==> config.mk <==
export PLATFORM = asap7
export DESIGN_NAME = aes_byte_loader
export DESIGN_NICKNAME = d
export VERILOG_FILES = /design/src/rtl/aes_loader_pkg.sv /design/src/rtl/aes_loader_regs.sv /design/src/rtl/aes_byte_loader.sv
export SDC_FILE = /design/constraint.sdc
export NUM_CORES = 1
export LEC_CHECK = 0
export ABC_AREA = 1
export ABC_CLOCK_PERIOD_IN_PS = 220
export BUFFER_PORTS_ARGS = -buffer_cell BUFx3_ASAP7_75t_R
export CORE_UTILIZATION = 51
export CORNER = BC
export CTS_BUF_LIST = BUFx2_ASAP7_75t_R
export DETAILED_ROUTE_END_ITERATION = 12
export MAX_ROUTING_LAYER = M5
export PLACE_DENSITY = 0.8
export REMOVE_ABC_BUFFERS = 1
export SETUP_SLACK_MARGIN = 10.0
export SLEW_MARGIN = 25
export SYNTH_ARGS = -nofsm -noshare
export SYNTH_HDL_FRONTEND = slang
export SYNTH_HIERARCHICAL = 1
export SYNTH_MINIMUM_KEEP_SIZE = 0
export SYNTH_SLANG_ARGS = --single-unit
==> constraint.sdc <==
# times in ps, capacitances in fF
create_clock -name clk -period 220 [get_ports clk]
set_clock_uncertainty 20 [all_clocks]
set_input_delay 44 -clock clk [delete_from_list [all_inputs] [get_ports clk]]
set_output_delay 44 -clock clk [all_outputs]
set_load 5 [all_outputs]
==> src/rtl/aes_loader_pkg.sv <==
// Shared definitions for the AES byte loader front end.
//   - host address map constants (key, plaintext/result, control, status)
//   - operation FSM state encoding
//   - bit positions inside the control and status bytes
package aes_loader_pkg;

    localparam logic [5:0] KEY_BASE  = 6'h00;  // 0x00-0x1F key bytes
    localparam logic [5:0] PT_BASE   = 6'h20;  // 0x20-0x2F plaintext (wr) / result (rd)
    localparam logic [5:0] CTRL_ADDR = 6'h30;
    localparam logic [5:0] STAT_ADDR = 6'h31;

    localparam int KEY_BYTES = 32;
    localparam int PT_BYTES  = 16;

    typedef enum logic [1:0] {
        ST_IDLE,
        ST_LOAD,
        ST_WAIT_START,
        ST_RUN
    } state_t;

    // Control byte fields
    localparam int CTRL_GO      = 0;
    localparam int CTRL_DEC     = 1;
    localparam int CTRL_SIZE_LO = 2;  // size occupies bits 3:2

    // Status byte fields
    localparam int STAT_BUSY    = 0;
    localparam int STAT_DONE    = 1;
    localparam int STAT_ERR     = 2;
    localparam int STAT_TIMEOUT = 3;

endpackage

==> src/rtl/aes_loader_regs.sv <==
// Byte storage and host access path for the AES byte loader.
//   clk, rst        : clock, synchronous active-high reset
//   wr_en, addr,
//   wdata           : host byte write
//   wr_allow        : key/plaintext writes accepted only when high (no operation running)
//   rd_en           : host read strobe; rdata is registered, valid the cycle after
//   result_we,
//   result          : capture strobe and 128-bit core result
//   ctrl_byte,
//   stat_byte       : current control/status bytes supplied by the FSM for readback
//   key, pt         : assembled 256-bit key and 128-bit plaintext, byte 0 in the MSBs
//   rdata           : read data
module aes_loader_regs
    import aes_loader_pkg::*;
(
    input  logic         clk,
    input  logic         rst,
    input  logic         wr_en,
    input  logic         wr_allow,
    input  logic [5:0]   addr,
    input  logic [7:0]   wdata,
    input  logic         rd_en,
    input  logic         result_we,
    input  logic [127:0] result,
    input  logic [7:0]   ctrl_byte,
    input  logic [7:0]   stat_byte,
    output logic [255:0] key,
    output logic [127:0] pt,
    output logic [7:0]   rdata
);

    logic [7:0] key_mem [KEY_BYTES];
    logic [7:0] pt_mem  [PT_BYTES];
    logic [7:0] res_mem [PT_BYTES];

    logic       key_hit;
    logic       pt_hit;
    logic [7:0] rdata_reg;
    logic [7:0] rdata_next;

    assign key_hit = (addr[5] == KEY_BASE[5]);
    assign pt_hit  = (addr[5:4] == PT_BASE[5:4]);

    always_ff @(posedge clk) begin
        if (rst) begin
            for (int i = 0; i < KEY_BYTES; i++) key_mem[i] <= '0;
            for (int i = 0; i < PT_BYTES; i++) begin
                pt_mem[i]  <= '0;
                res_mem[i] <= '0;
            end
        end else begin
            if (wr_en && wr_allow && key_hit) key_mem[addr[4:0]] <= wdata;
            if (wr_en && wr_allow && pt_hit)  pt_mem[addr[3:0]]  <= wdata;
            if (result_we) begin
                for (int i = 0; i < PT_BYTES; i++) res_mem[i] <= result[127-8*i -: 8];
            end
        end
    end

    // Byte n of each array sits in the MSB end of the assembled word.
    genvar gi;
    for (gi = 0; gi < KEY_BYTES; gi++) begin : g_key
        assign key[255-8*gi -: 8] = key_mem[gi];
    end
    for (gi = 0; gi < PT_BYTES; gi++) begin : g_pt
        assign pt[127-8*gi -: 8] = pt_mem[gi];
    end

    // The key is write-only so it cannot be read back over the host bus.
    // Reads sample the registers before any same-cycle write lands.
    always_comb begin
        rdata_next = 8'h00;
        if (pt_hit) begin
            rdata_next = res_mem[addr[3:0]];
        end else if (addr == CTRL_ADDR) begin
            rdata_next = ctrl_byte;
        end else if (addr == STAT_ADDR) begin
            rdata_next = stat_byte;
        end
    end

    always_ff @(posedge clk) begin
        if (rst) begin
            rdata_reg <= '0;
        end else if (rd_en) begin
            rdata_reg <= rdata_next;
        end
    end

    assign rdata = rdata_reg;

endmodule

==> src/rtl/aes_byte_loader.sv <==
// Byte-wide host register front end for aes_core.
// Assembles key/plaintext from host byte writes, issues a one-cycle load
// pulse on a go write, follows the core busy flag and captures the result.
//   clk, rst       : clock, synchronous active-high reset
//   wr_en_i, rd_en_i, addr_i, wdata_i, rdata_o : host byte bus (rdata_o one cycle after rd_en_i)
//   busy_o, done_o : operation in progress / sticky result available
//   core_load_o, core_key_o, core_data_o, core_size_o, core_dec_o : to aes_core
//   core_data_i, core_busy_i : from aes_core
// Optional feature macro: AES_LOADER_TIMEOUT_EN adds a load-to-result timeout
// of TIMEOUT_CYCLES cycles (counter width CNT_W) reported in status bit 3.
module aes_byte_loader
    import aes_loader_pkg::*;
#(
    parameter int TIMEOUT_CYCLES = 4096,
    parameter int CNT_W          = 13
) (
    input  logic         clk,
    input  logic         rst,
    input  logic         wr_en_i,
    input  logic         rd_en_i,
    input  logic [5:0]   addr_i,
    input  logic [7:0]   wdata_i,
    output logic [7:0]   rdata_o,
    output logic         busy_o,
    output logic         done_o,
    output logic         core_load_o,
    output logic [255:0] core_key_o,
    output logic [127:0] core_data_o,
    output logic [1:0]   core_size_o,
    output logic         core_dec_o,
    input  logic [127:0] core_data_i,
    input  logic         core_busy_i
);

    if ((64'd1 << CNT_W) <= 64'(TIMEOUT_CYCLES)) begin : g_cnt_w_check
        $error("CNT_W too narrow for TIMEOUT_CYCLES");
    end

    state_t      state_reg, state_next;
    logic        dec_reg,  dec_next;
    logic [1:0]  size_reg, size_next;
    logic        done_reg, done_next;
    logic        err_reg,  err_next;
    logic        result_we;
    logic        busy;
    logic        ctrl_wr;
    logic        stat_wr;
    logic        host_region_wr;
    logic        tout_bit;
    logic [7:0]  ctrl_byte;
    logic [7:0]  stat_byte;

    assign busy           = (state_reg != ST_IDLE);
    assign ctrl_wr        = wr_en_i && (addr_i == CTRL_ADDR);
    assign stat_wr        = wr_en_i && (addr_i == STAT_ADDR);
    // Key, plaintext and control all live at or below the control address.
    assign host_region_wr = wr_en_i && (addr_i <= CTRL_ADDR);

`ifdef AES_LOADER_TIMEOUT_EN
    localparam logic [CNT_W-1:0] TIMEOUT_LAST = CNT_W'(TIMEOUT_CYCLES - 1);

    logic [CNT_W-1:0] cnt_reg;
    logic             tout_reg, tout_next;
    logic             timeout_hit;

    // Counter is 0 in the LOAD cycle, so the operation is abandoned after
    // exactly TIMEOUT_CYCLES busy cycles.
    assign timeout_hit = busy && (cnt_reg == TIMEOUT_LAST);
    assign tout_bit    = tout_reg;

    always_ff @(posedge clk) begin
        if (rst) begin
            cnt_reg  <= '0;
            tout_reg <= 1'b0;
        end else begin
            tout_reg <= tout_next;
            cnt_reg  <= busy ? cnt_reg + 1'b1 : '0;
        end
    end
`else
    assign tout_bit = 1'b0;
`endif

    always_comb begin
        state_next = state_reg;
        dec_next   = dec_reg;
        size_next  = size_reg;
        done_next  = done_reg;
        err_next   = err_reg;
        result_we  = 1'b0;
`ifdef AES_LOADER_TIMEOUT_EN
        tout_next  = tout_reg;
`endif
        case (state_reg)
            ST_IDLE: begin
                if (ctrl_wr) begin
                    dec_next  = wdata_i[CTRL_DEC];
                    size_next = wdata_i[CTRL_SIZE_LO +: 2];
                    if (wdata_i[CTRL_GO]) begin
                        done_next  = 1'b0;
                        state_next = ST_LOAD;
                    end
                end
            end
            ST_LOAD: begin
                state_next = ST_WAIT_START;
            end
            ST_WAIT_START: begin
                if (core_busy_i) state_next = ST_RUN;
            end
            ST_RUN: begin
                if (!core_busy_i) begin
                    result_we  = 1'b1;
                    done_next  = 1'b1;
                    state_next = ST_IDLE;
                end
            end
            default: state_next = ST_IDLE;
        endcase

        // Register writes during an operation are dropped (storage gates them
        // on !busy) and flagged.
        if (busy && host_region_wr) err_next = 1'b1;

        if (stat_wr) begin
            err_next = 1'b0;
`ifdef AES_LOADER_TIMEOUT_EN
            tout_next = 1'b0;
`endif
        end

`ifdef AES_LOADER_TIMEOUT_EN
        // A result arriving on the last allowed cycle still counts as done.
        if (timeout_hit && !result_we) begin
            state_next = ST_IDLE;
            tout_next  = 1'b1;
        end
`endif
    end

    always_ff @(posedge clk) begin
        if (rst) begin
            state_reg <= ST_IDLE;
            dec_reg   <= 1'b0;
            size_reg  <= 2'b00;
            done_reg  <= 1'b0;
            err_reg   <= 1'b0;
        end else begin
            state_reg <= state_next;
            dec_reg   <= dec_next;
            size_reg  <= size_next;
            done_reg  <= done_next;
            err_reg   <= err_next;
        end
    end

    always_comb begin
        stat_byte               = 8'h00;
        stat_byte[STAT_BUSY]    = busy;
        stat_byte[STAT_DONE]    = done_reg;
        stat_byte[STAT_ERR]     = err_reg;
        stat_byte[STAT_TIMEOUT] = tout_bit;
    end

    assign ctrl_byte = {4'b0000, size_reg, dec_reg, 1'b0};

    aes_loader_regs u_regs (
        .clk       (clk),
        .rst       (rst),
        .wr_en     (wr_en_i),
        .wr_allow  (!busy),
        .addr      (addr_i),
        .wdata     (wdata_i),
        .rd_en     (rd_en_i),
        .result_we (result_we),
        .result    (core_data_i),
        .ctrl_byte (ctrl_byte),
        .stat_byte (stat_byte),
        .key       (core_key_o),
        .pt        (core_data_o),
        .rdata     (rdata_o)
    );

    assign busy_o      = busy;
    assign done_o      = done_reg;
    assign core_load_o = (state_reg == ST_LOAD);
    assign core_size_o = size_reg;
    assign core_dec_o  = dec_reg;

endmodule

==> results.md, run 1 <==
* CP Max Fanout at 8
* Post-DR vias/cell at 7.53
* Xor and xnor area share after synthesis at 0%
* Largest family of logic cells by synthesized area: compound AO/OA/AOI/OAI gates
* Fin crit period at 252 ps
* First-pass GRT wire length at 16800 µm
* Final Wtd Congestion at 0.673
* Peak Freq at 3960 MHz
* Largest area contributor in the netlist: DFFHQNx1
* Hold WC Path Type: input pin to register
* Count of final setup violators at 584
* Clock tree buffer depth at 3
* Synthesized area per cell at 0.145 µm²
* Routed WL at 13400 µm
* Share of the synthesized area in the top cell type at 49.6%
* Outcome: finished, violations left
* Biggest regs: u_regs/key_mem (256), u_regs/pt_mem (128), u_regs/res_mem (128)
* Hold path depth at 7
* Gate Count Post-Synth at 2128
* Area growth syn-to-layout at 57.2%
* Leak pwr at 0.368 µW
* WHS at 9.16 ps
* Failing checks: negative setup slack
* Max FFs per register at 256
* GRT Total Usage at 24.9%
* Drt first pass iters at 5
* Pre-CTS setup slack at -8.45 ps
* IO buf count at 544
* Simple-gate share of the synthesized area at 10.4%
* Register area share after synthesis at 49.6%
* Worst slew pin tran at 128 ps
* Largest Register: u_regs/key_mem
* Post-synthesis adder-cell area fraction at 0%
* Clk sinks at 527
* Async SR Flop Fraction at 0%
* H-tree depth at 3
* Pwr Density at 13800 mW/mm²
* TritonCTS Buffers at 89
* DRC violations left at 0
* CTS tree: done
* CTS Root Cell: BUFx2
* Top-Level Pins at 545
* Via count at 32392
* Setup crit start kind: register
* Slew Viols, Final at 0
* Reg2Reg Depth at 10
* Unrepaired setup endpoints after global routing: true
* Antenna Cells at 0
* Final net count at 4211
* Compound-cell area share of the yosys netlist at 28.9%
* Row cnt at 90
* Clock latency on the worst-skew pair at 89 ps
* Average wire per standard cell at 3.13 µm
* Top post-synthesis cells by area: DFFHQNx1 50%, OAI22x1 19%, INVx1 7.7%, AO22x1 5.4%, NAND2x2 4.7%
* Relative slew slack at 60.0%
* Clk slew on worst S/H paths at 20 ps
* Most common cell in the netlist: INVx1
* Initial drt markers at 653
* Worst Path Required at 279 ps
* MaxCap Viol Count at 0
* Critical Path End Type: register
* Total Power at 6740 µW
* YS warnings at 33
* Period Utilization, post-route at 115%
* Post-synth top cells: 547 x INVx1, 527 x DFFHQNx1, 400 x OAI22x1
* Initial core utilization at 51.8%
* GR Overflow Total at 0
* Worst setup margin at -32.4 ps
* Netlist cell types at 29
* Vias in the first global route at 28152
* Post-synthesis cell area at 310 µm²
* Hold Fails Final Rpt at 0
* Largest net degree at the start of global routing at 39
* Share of cells above drive strength 1 at 54.8%
* Core Footprint at 597 µm²
* Top FF cell, synth: DFFHQNx1
* Detail Route Antenna Nets at 0
* Die Wd at 26.6 µm
* Max VDD drop at 4.69 mV
* Crit path kind: register to register
* CP Data Arrival Time at 311 ps
* Hpwl dp at 6300 µm
* Die area at 709 µm²
* Yosys reg bits at 527
* Die Ht at 26.6 µm
[routing by layer]
layer  global-route usage (%)  routed length (µm)  vias to the layer above
M3                       42.6                6910                     4029
M5                       6.05                 963                        0
M4                       5.36                1920                      855
M7                          -                   0                        -
M2                       38.7                3640                    16665
M1                          -                   -                    10843
M6                          -                   0                        0
[cell families (layout without fill, tap and decap cells)]
family	after synthesis	count (layout)
buffers and inverters	671	2654
AOI/OAI and AO/OA	651	651
DFF	527	527
and+or+nand+nor	278	278
other	1	10
[area by class of cell]
class                   count  area [µm²]
well taps                 180        5.25
repair buffers           1952         169
inverters                 555        25.0
clock inverters            26        1.68
tie cells                  10       0.437
multi-input cells         929         122
fillers                  1648         110
flip-flops and latches    527         154
clock buffers             121        8.82
[placed cells by master, fill, tap and decap left out, drive strengths merged]
cell type | netlist | final
AND2 | 11 | 11
AND3 | 19 | 19
AO21 | 2 | 2
AO22 | 128 | 128
AOI21 | 75 | 75
BUF | 116 | 2073
DFFHQN | 527 | 527
INV | 555 | 581
NAND2 | 217 | 217
NAND3 | 17 | 17
NOR2 | 13 | 13
NOR3 | 1 | 1
OAI21 | 46 | 46
OAI22 | 400 | 400
TIELO | 1 | 10
[worst max-delay path, cell delays in order, from the launching register on]
cell	delay, ps
DFFHQNx1	44
AND2x6	21
BUFx3	13
BUFx6f	11
AND3x4	23
AND3x1	22
BUFx6f	16
BUFx6f	16
NAND2x2	9
NAND2x2	24
OAI22x1	18
[through the flow]
stage                     setup TNS [ps]  utilization (%)  area [µm²]  std cells
after global routing              -12266             81.5         487       4300
after floorplan                   -60199                -         300       2021
final                              -6969             81.5         487       4300
after detailed placement            -402             62.2         372       2898
after CTS                          -5520             78.7         470       4125
after global placement              -386             62.2         372       2898
[final timing paths]
path	from	slack [ps]	to
min reg2reg	u_regs/key_mem[31][3]$_SDFFCE_PN0P_	15	u_regs/key_mem[31][3]$_SDFFCE_PN0P_
max	state_reg[0]$_SDFFE_PP0P_	-32	u_regs/key_mem[22][7]$_SDFFCE_PN0P_
max reg2reg	state_reg[0]$_SDFFE_PP0P_	-32	u_regs/key_mem[22][7]$_SDFFCE_PN0P_
min	core_data_i[28]	9	u_regs/res_mem[12][4]$_SDFFCE_PP0P_
[timing repair]
item / in CTS / in global routing
endpoints found under the setup margin: 762 / 894
setup buffers: 389 / 139
cloned: 1 / 5
pin swaps: 130 / 183
endpoints found under the hold margin: 424 / 41
gates resized for setup: 83 / 58
hold buffers: 690 / 33
[power breakdown]
| group | internal, µW | switching (µW) | total [µW] |
|---|---|---|---|
| Combinational | 417 | 491 | 909 |
| Sequential | 3610 | 8.88 | 3620 |
| Clock | 763 | 1450 | 2210 |
Power figures use the tool's default switching activity.
==> run 2: changes to the inputs <==
SKIP_CTS_REPAIR_TIMING = 1   (was unset)
SLEW_MARGIN = unset   (was 25)
==> results.md, run 2 (synthesized netlist as in run 1, its figures left out) <==
* Outcome: finished, violations left
* Failing checks: negative hold slack, negative setup slack
* Final Wtd Congestion at 0.673 (unchanged)
* Critical path origin: state_reg[0]$_SDFFE_PP0P_
* Gate power share at 12.9% (-0.6 points)
* GRT Total Usage at 17.5% (-7.4 points)
* First-pass GRT wire length at 11900 µm (-29%)
* Post-DR vias/cell at 7.24 (-3.9%)
* Antenna Cells at 0 (unchanged)
* Area growth syn-to-layout at 51.1%
* Placed Instance Area at 372 µm² (unchanged)
* Internal at 4760 µW (-0.49%)
* Net Sw Frac at 28.2% (-0.78 points)
* WL M3 at 5850 µm (-15%)
* Share of cells above drive strength 1 at 52.3% (-2.5 points)
* Peak Freq at 4020 MHz (+1.5%)
* Cell Chain, Critical Path: AND2x6 -> BUFx12f -> INVx8 -> BUFx12f
* Routed wire length on M4 at 1600 µm (-17%)
* Worst path slowest cell: DFFHQNx1
* Most frequent cells in the layout: 950 x BUFx3, 807 x BUFx2, 530 x INVx1
* Setup tns final at -3196 ps (+3773 ps)
* Vias in the first global route at 20675 (-27%)
* Finished Cell Area at 468 µm² (-3.9%)
* Worst setup margin at -28.7 ps (+3.68 ps)
* Initial core utilization at 51.8% (unchanged)
* Via count at 29666 (-8.4%)
* H-tree depth at 3 (unchanged)
* MaxCap Viol Count at 0 (unchanged)
* CTS Root Cell: BUFx2
* Period Utilization, post-route at 113% (-1.7 points)
* Drt first pass iters at 6 (+1)
* Unrepaired setup endpoints after global routing: true
* GR Overflow Total at 0 (unchanged)
* Clock latency on the worst-skew pair at 89 ps (about the same)
* Die Wd at 26.6 µm (unchanged)
* Leak pwr at 0.339 µW (-7.9%)
* R2R setup slack at -17 ps (+16 ps)
* Crit path kind: register to primary output
* Slowest cell delay on critical path at 43 ps (about the same)
* Largest net degree at the start of global routing at 70 (+79%)
* Fin crit period at 249 ps (-3.68 ps)
* Routed WL at 11500 µm (-14%)
* Hpwl dp at 6300 µm (unchanged)
* Fill cell count at 1855 (+13%)
* Die Ht at 26.6 µm (unchanged)
* Reg2reg start: state_reg[0]$_SDFFE_PP0P_
* Final core occ at 78.3% (-3.2 points)
* Count of final setup violators at 436 (-25%)
* Pre-CTS setup slack at -8.45 ps (unchanged)
* Detail Route Antenna Nets at 0 (unchanged)
* Largest Register: u_regs/key_mem
* Most common cell after layout, fill and taps aside: BUFx3
* Net Sw Power at 1870 µW (-4.2%)
* CTS tree: done
* Critical Path End Type: primary output
* Reg power frac at 54.5% (+0.8 points)
* Most frequent CP cell: BUFx12f
* Max VDD drop at 4.79 mV (+2.1%)
* TritonCTS Buffers at 89 (unchanged)
* Clk slew on worst S/H paths at 21 ps (about the same)
* M2 Wirelength at 3390 µm (-6.9%)
* Multi-input combinational cell area at 122 µm² (about the same)
* Core Footprint at 597 µm² (unchanged)
* Top-Level Pins at 545 (unchanged)
* Average wire per standard cell at 2.81 µm (-10%)
* DRC violations left at 0 (unchanged)
* CP Max Fanout at 4 (-4)
* Clk sinks at 527 (unchanged)
* Clock tree buffer depth at 3 (unchanged)
* Hold WC Path Type: input pin to register
* Setup crit start kind: register
* Relative slew slack at 69.7% (+9.8 points)
* Die area at 709 µm² (unchanged)
* Row cnt at 90 (unchanged)
* Hold Fails Final Rpt at 22 (+22)
* WHS at -23.1 ps (-32.3 ps)
* Register area at 154 µm² (unchanged)
* Slew Viols, Final at 0 (unchanged)
* CP Data Arrival Time at 185 ps (-126 ps)
* Worst slew pin tran at 96.8 ps (-31.3 ps)
* Initial drt markers at 539 (-17%)
* Clock share of power at 32.5% (-0.4 points)
* Hold Startpoint: core_data_i[33]
* Worst Path Required at 156 ps (-123 ps)
* Pwr Density at 14200 mW/mm² (+2.4%)
* Crit path max-delay family: flip-flops
* IO buf count at 544 (unchanged)
* Max FFs per register at 256 (unchanged)
* Final net count at 4011 (-4.7%)
* Worst Path Buf+Inv at 3 (-1)
* Biggest regs: u_regs/key_mem (256), u_regs/pt_mem (128), u_regs/res_mem (128)
run 2: cell type report:
type | instances | area share, %
Multi-Input combinational cell | 929 | 26.2
Sequential cell | 527 | 32.9
Tie cell | 10 | 0.0935
Inverter | 555 | 5.31
Tap cell | 180 | 1.12
Clock inverter | 26 | 0.358
Timing Repair Buffer | 1752 | 32.2
Clock buffer | 121 | 1.89
run 2: tightest hold or removal path, stage by stage:
cell and delay, ps:
BUFx2 11, BUFx3 12, BUFx2 12, AO22x1 14
run 2: stage by stage:
step	instances	power [µW]
detailed placement	2898	4290
global placement	2898	4290
finish	4100	6630
floorplan	2021	4050
global route	4100	6750
CTS	3045	6240
run 2: per-layer routing:
metal / vias to the layer above / global-route usage, % / share of wire [%]
M1: 10443 / - / -
M2: 15408 / 31.2 / 29
M3: 3222 / 26.4 / 51
M4: 593 / 4.86 / 14
M5: 0 / 3.45 / 5.8
M6: 0 / - / 0
M7: - / - / 0
run 2: power by group through the flow:
stage	Clock, µW	Sequential, µW	Combinational, µW
after floorplan	0	3760	290
after global placement	0	3760	528
final	2160	3620	856
after CTS	2090	3620	531
after detailed placement	0	3760	530
after global routing	2260	3620	872
run 2: final timing paths:
path	endpoint	cells after the start
worst min register to register	u_regs/pt_mem[14][2]$_SDFFCE_PN0P_	1
worst max-delay path	busy_o	4
worst max register to register	u_regs/key_mem[6][1]$_SDFFCE_PN0P_	8
worst min-delay path	u_regs/res_mem[11][1]$_SDFFCE_PP0P_	4
==> run 3: changes to the inputs <==
ABC_CLOCK_PERIOD_IN_PS = 254   (was 220)
CORE_UTILIZATION = 57   (was 51)
PLACE_DENSITY = 0.84   (was 0.8)
SLEW_MARGIN = 5   (was unset)
clock period = 254 ps   (was 220 ps; I/O delays follow)
==> results.md, run 3 (synthesized netlist as in run 1, its figures left out) <==
* Worst path slowest cell: DFFHQNx1
* CTS tree: done
* GRT Total Usage at 18.7% (+1.2 points)
* Area growth syn-to-layout at 37.0%
* Pre-CTS setup slack at 8.19 ps (+16.6 ps)
* Initial drt markers at 444 (-18%)
* Slew Viols, Final at 0 (unchanged)
* Routed wire length on M4 at 1360 µm (-15%)
* Count of final setup violators at 18 (-96%)
* GR Overflow Total at 0 (unchanged)
* Worst slew pin tran at 167 ps (+69.8 ps)
* Row cnt at 86 (-4.4%)
* Largest net degree at the start of global routing at 49 (-30%)
* Worst setup margin at -1.90 ps (+26.8 ps)
* Final net count at 3542 (-12%)
* MaxCap Viol Count at 0 (unchanged)
* Clock latency on the worst-skew pair at 84 ps (-5 ps)
* Clk sinks at 527 (unchanged)
* Share of cells above drive strength 1 at 45.5% (-6.7 points)
* Cell Chain, Critical Path: AND2x6 -> BUFx3 -> AND3x4 -> AND3x4 -> BUFx12f -> NAND2x2 -> NAND2x2 -> OAI22x1
* Crit path kind: register to register
* CP Max Fanout at 8 (+4)
* TritonCTS Buffers at 88 (-1.1%)
* WL M3 at 4850 µm (-17%)
* Average wire per standard cell at 2.68 µm (-4.5%)
* Largest Register: u_regs/key_mem
* M2 Wirelength at 3100 µm (-8.6%)
* Pwr Density at 13200 mW/mm² (-6.6%)
* Peak Freq at 3910 MHz
* First-pass GRT wire length at 11700 µm (-2.4%)
* Finished Cell Area at 424 µm² (-9.3%)
* Most common cell after layout, fill and taps aside: BUFx2
* Leak pwr at 0.274 µW (-19%)
* Detail Route Antenna Nets at 0 (unchanged)
* DRC violations left at 0 (unchanged)
* WHS at -7.41 ps (+15.7 ps)
* Die Ht at 25.3 µm (-5.0%)
* Relative slew slack at 47.9% (-22 points)
* Via count at 26358 (-11%)
* Initial core utilization at 57.3% (+5.4 points)
* Clock tree buffer depth at 3 (unchanged)
* Max FFs per register at 256 (unchanged)
* CTS Root Cell: BUFx2
* Failing checks: negative hold slack, negative setup slack
* Top-Level Pins at 545 (unchanged)
* Hpwl dp at 6070 µm (-3.6%)
* Crit path max-delay family: simple AND/OR/NAND/NOR gates
* Max VDD drop at 3.94 mV (-18%)
* Drt first pass iters at 4 (-2)
* IO buf count at 544 (unchanged)
* Vias in the first global route at 20682 (+0.034%)
* Worst Path Buf+Inv at 2 (-1)
* Unrepaired setup endpoints after global routing: true
* Setup crit start kind: register
* Die Wd at 25.3 µm (-5.0%)
* Clk slew on worst S/H paths at 21 ps (about the same)
* Placed Instance Area at 365 µm² (-1.8%)
* Die area at 640 µm² (-9.8%)
* Biggest regs: u_regs/key_mem (256), u_regs/pt_mem (128), u_regs/res_mem (128)
* Fin crit period at 256 ps
* Period Utilization, post-route at 101%
* Post-DR vias/cell at 7.27 (+0.41%)
* Hold Fails Final Rpt at 38 (+73%)
* CP Data Arrival Time at 303 ps (+119 ps)
* Critical Path End Type: register
* Final Wtd Congestion at 0.633 (-5.9%)
* Hold WC Path Type: input pin to register
* Antenna Cells at 0 (unchanged)
* Slowest cell delay on critical path at 50 ps (+6 ps)
* Most frequent cells in the layout: 736 x BUFx2, 617 x BUFx3, 538 x INVx1
* Core Footprint at 540 µm² (-9.5%)
* H-tree depth at 3 (unchanged)
* Routed WL at 9730 µm (-15%)
* Outcome: finished, violations left
* Worst Path Required at 302 ps (+146 ps)
-- run 3: routing by layer --
metal,vias up,part of all wire [%],global-route usage [%]
M1,9510,-,-
M2,13768,32,32.4
M3,2619,50,28.4
M4,461,14,5.63
M5,0,4.3,4.01
M6,0,0,-
M7,-,0,-
-- run 3: cell type report --
cell class,instances,area [µm²]
Tap cell,172,5.02
Fill cell,1931,116
Inverter,555,24.7
Tie cell,10,0.437
Clock inverter,21,1.33
Timing Repair Buffer,1284,107
Multi-Input combinational cell,929,122
Sequential cell,527,154
Clock buffer,130,9.48
-- run 3: worst paths after layout --
check             depth (start not counted)                          startpoint                            endpoint  slack (ps)
setup reg to reg                          8           state_reg[1]$_SDFFE_PP0P_  u_regs/key_mem[9][4]$_SDFFCE_PN0P_          -2
hold / removal                            5                    core_data_i[110]  u_regs/res_mem[2][6]$_SDFFCE_PN0P_          -7
hold reg to reg                           1  u_regs/pt_mem[13][7]$_SDFFCE_PN0P_  u_regs/pt_mem[13][7]$_SDFFCE_PN0P_          14
setup / recovery                          8           state_reg[1]$_SDFFE_PP0P_  u_regs/key_mem[9][4]$_SDFFCE_PN0P_          -2
-- run 3: where the power goes --
part | internal, µW | leakage (µW) | total, µW | switching (µW)
Clock | 694 | 0.00645 | 1860 | 1170
Combinational | 264 | 0.181 | 623 | 360
Sequential | 3130 | 0.0870 | 3140 | 9.25
-- run 3: worst register-to-register path: cells and delay by family, from the launching register on --
family,cells,stage delay [ps]
AO/OA/AOI/OAI,1,19
buffers and inverters,2,30
AND/OR/NAND/NOR,5,124
flip-flops,1,50
-- run 3: metrics by stage --
stage	instances	utilization, %	total power, µW	hold WS (ps)	setup TNS (ps)
final	3628	78.5	5620	-7.41	-13.8
after global routing	3628	78.5	5720	-13.9	-17.4
after CTS	3002	69.5	5400	-48.8	-12.6
after detailed placement	2851	67.5	3700	14.4	0
after global placement	2851	67.5	3700	14.2	0
after floorplan	2021	-	3510	13.4	-45316
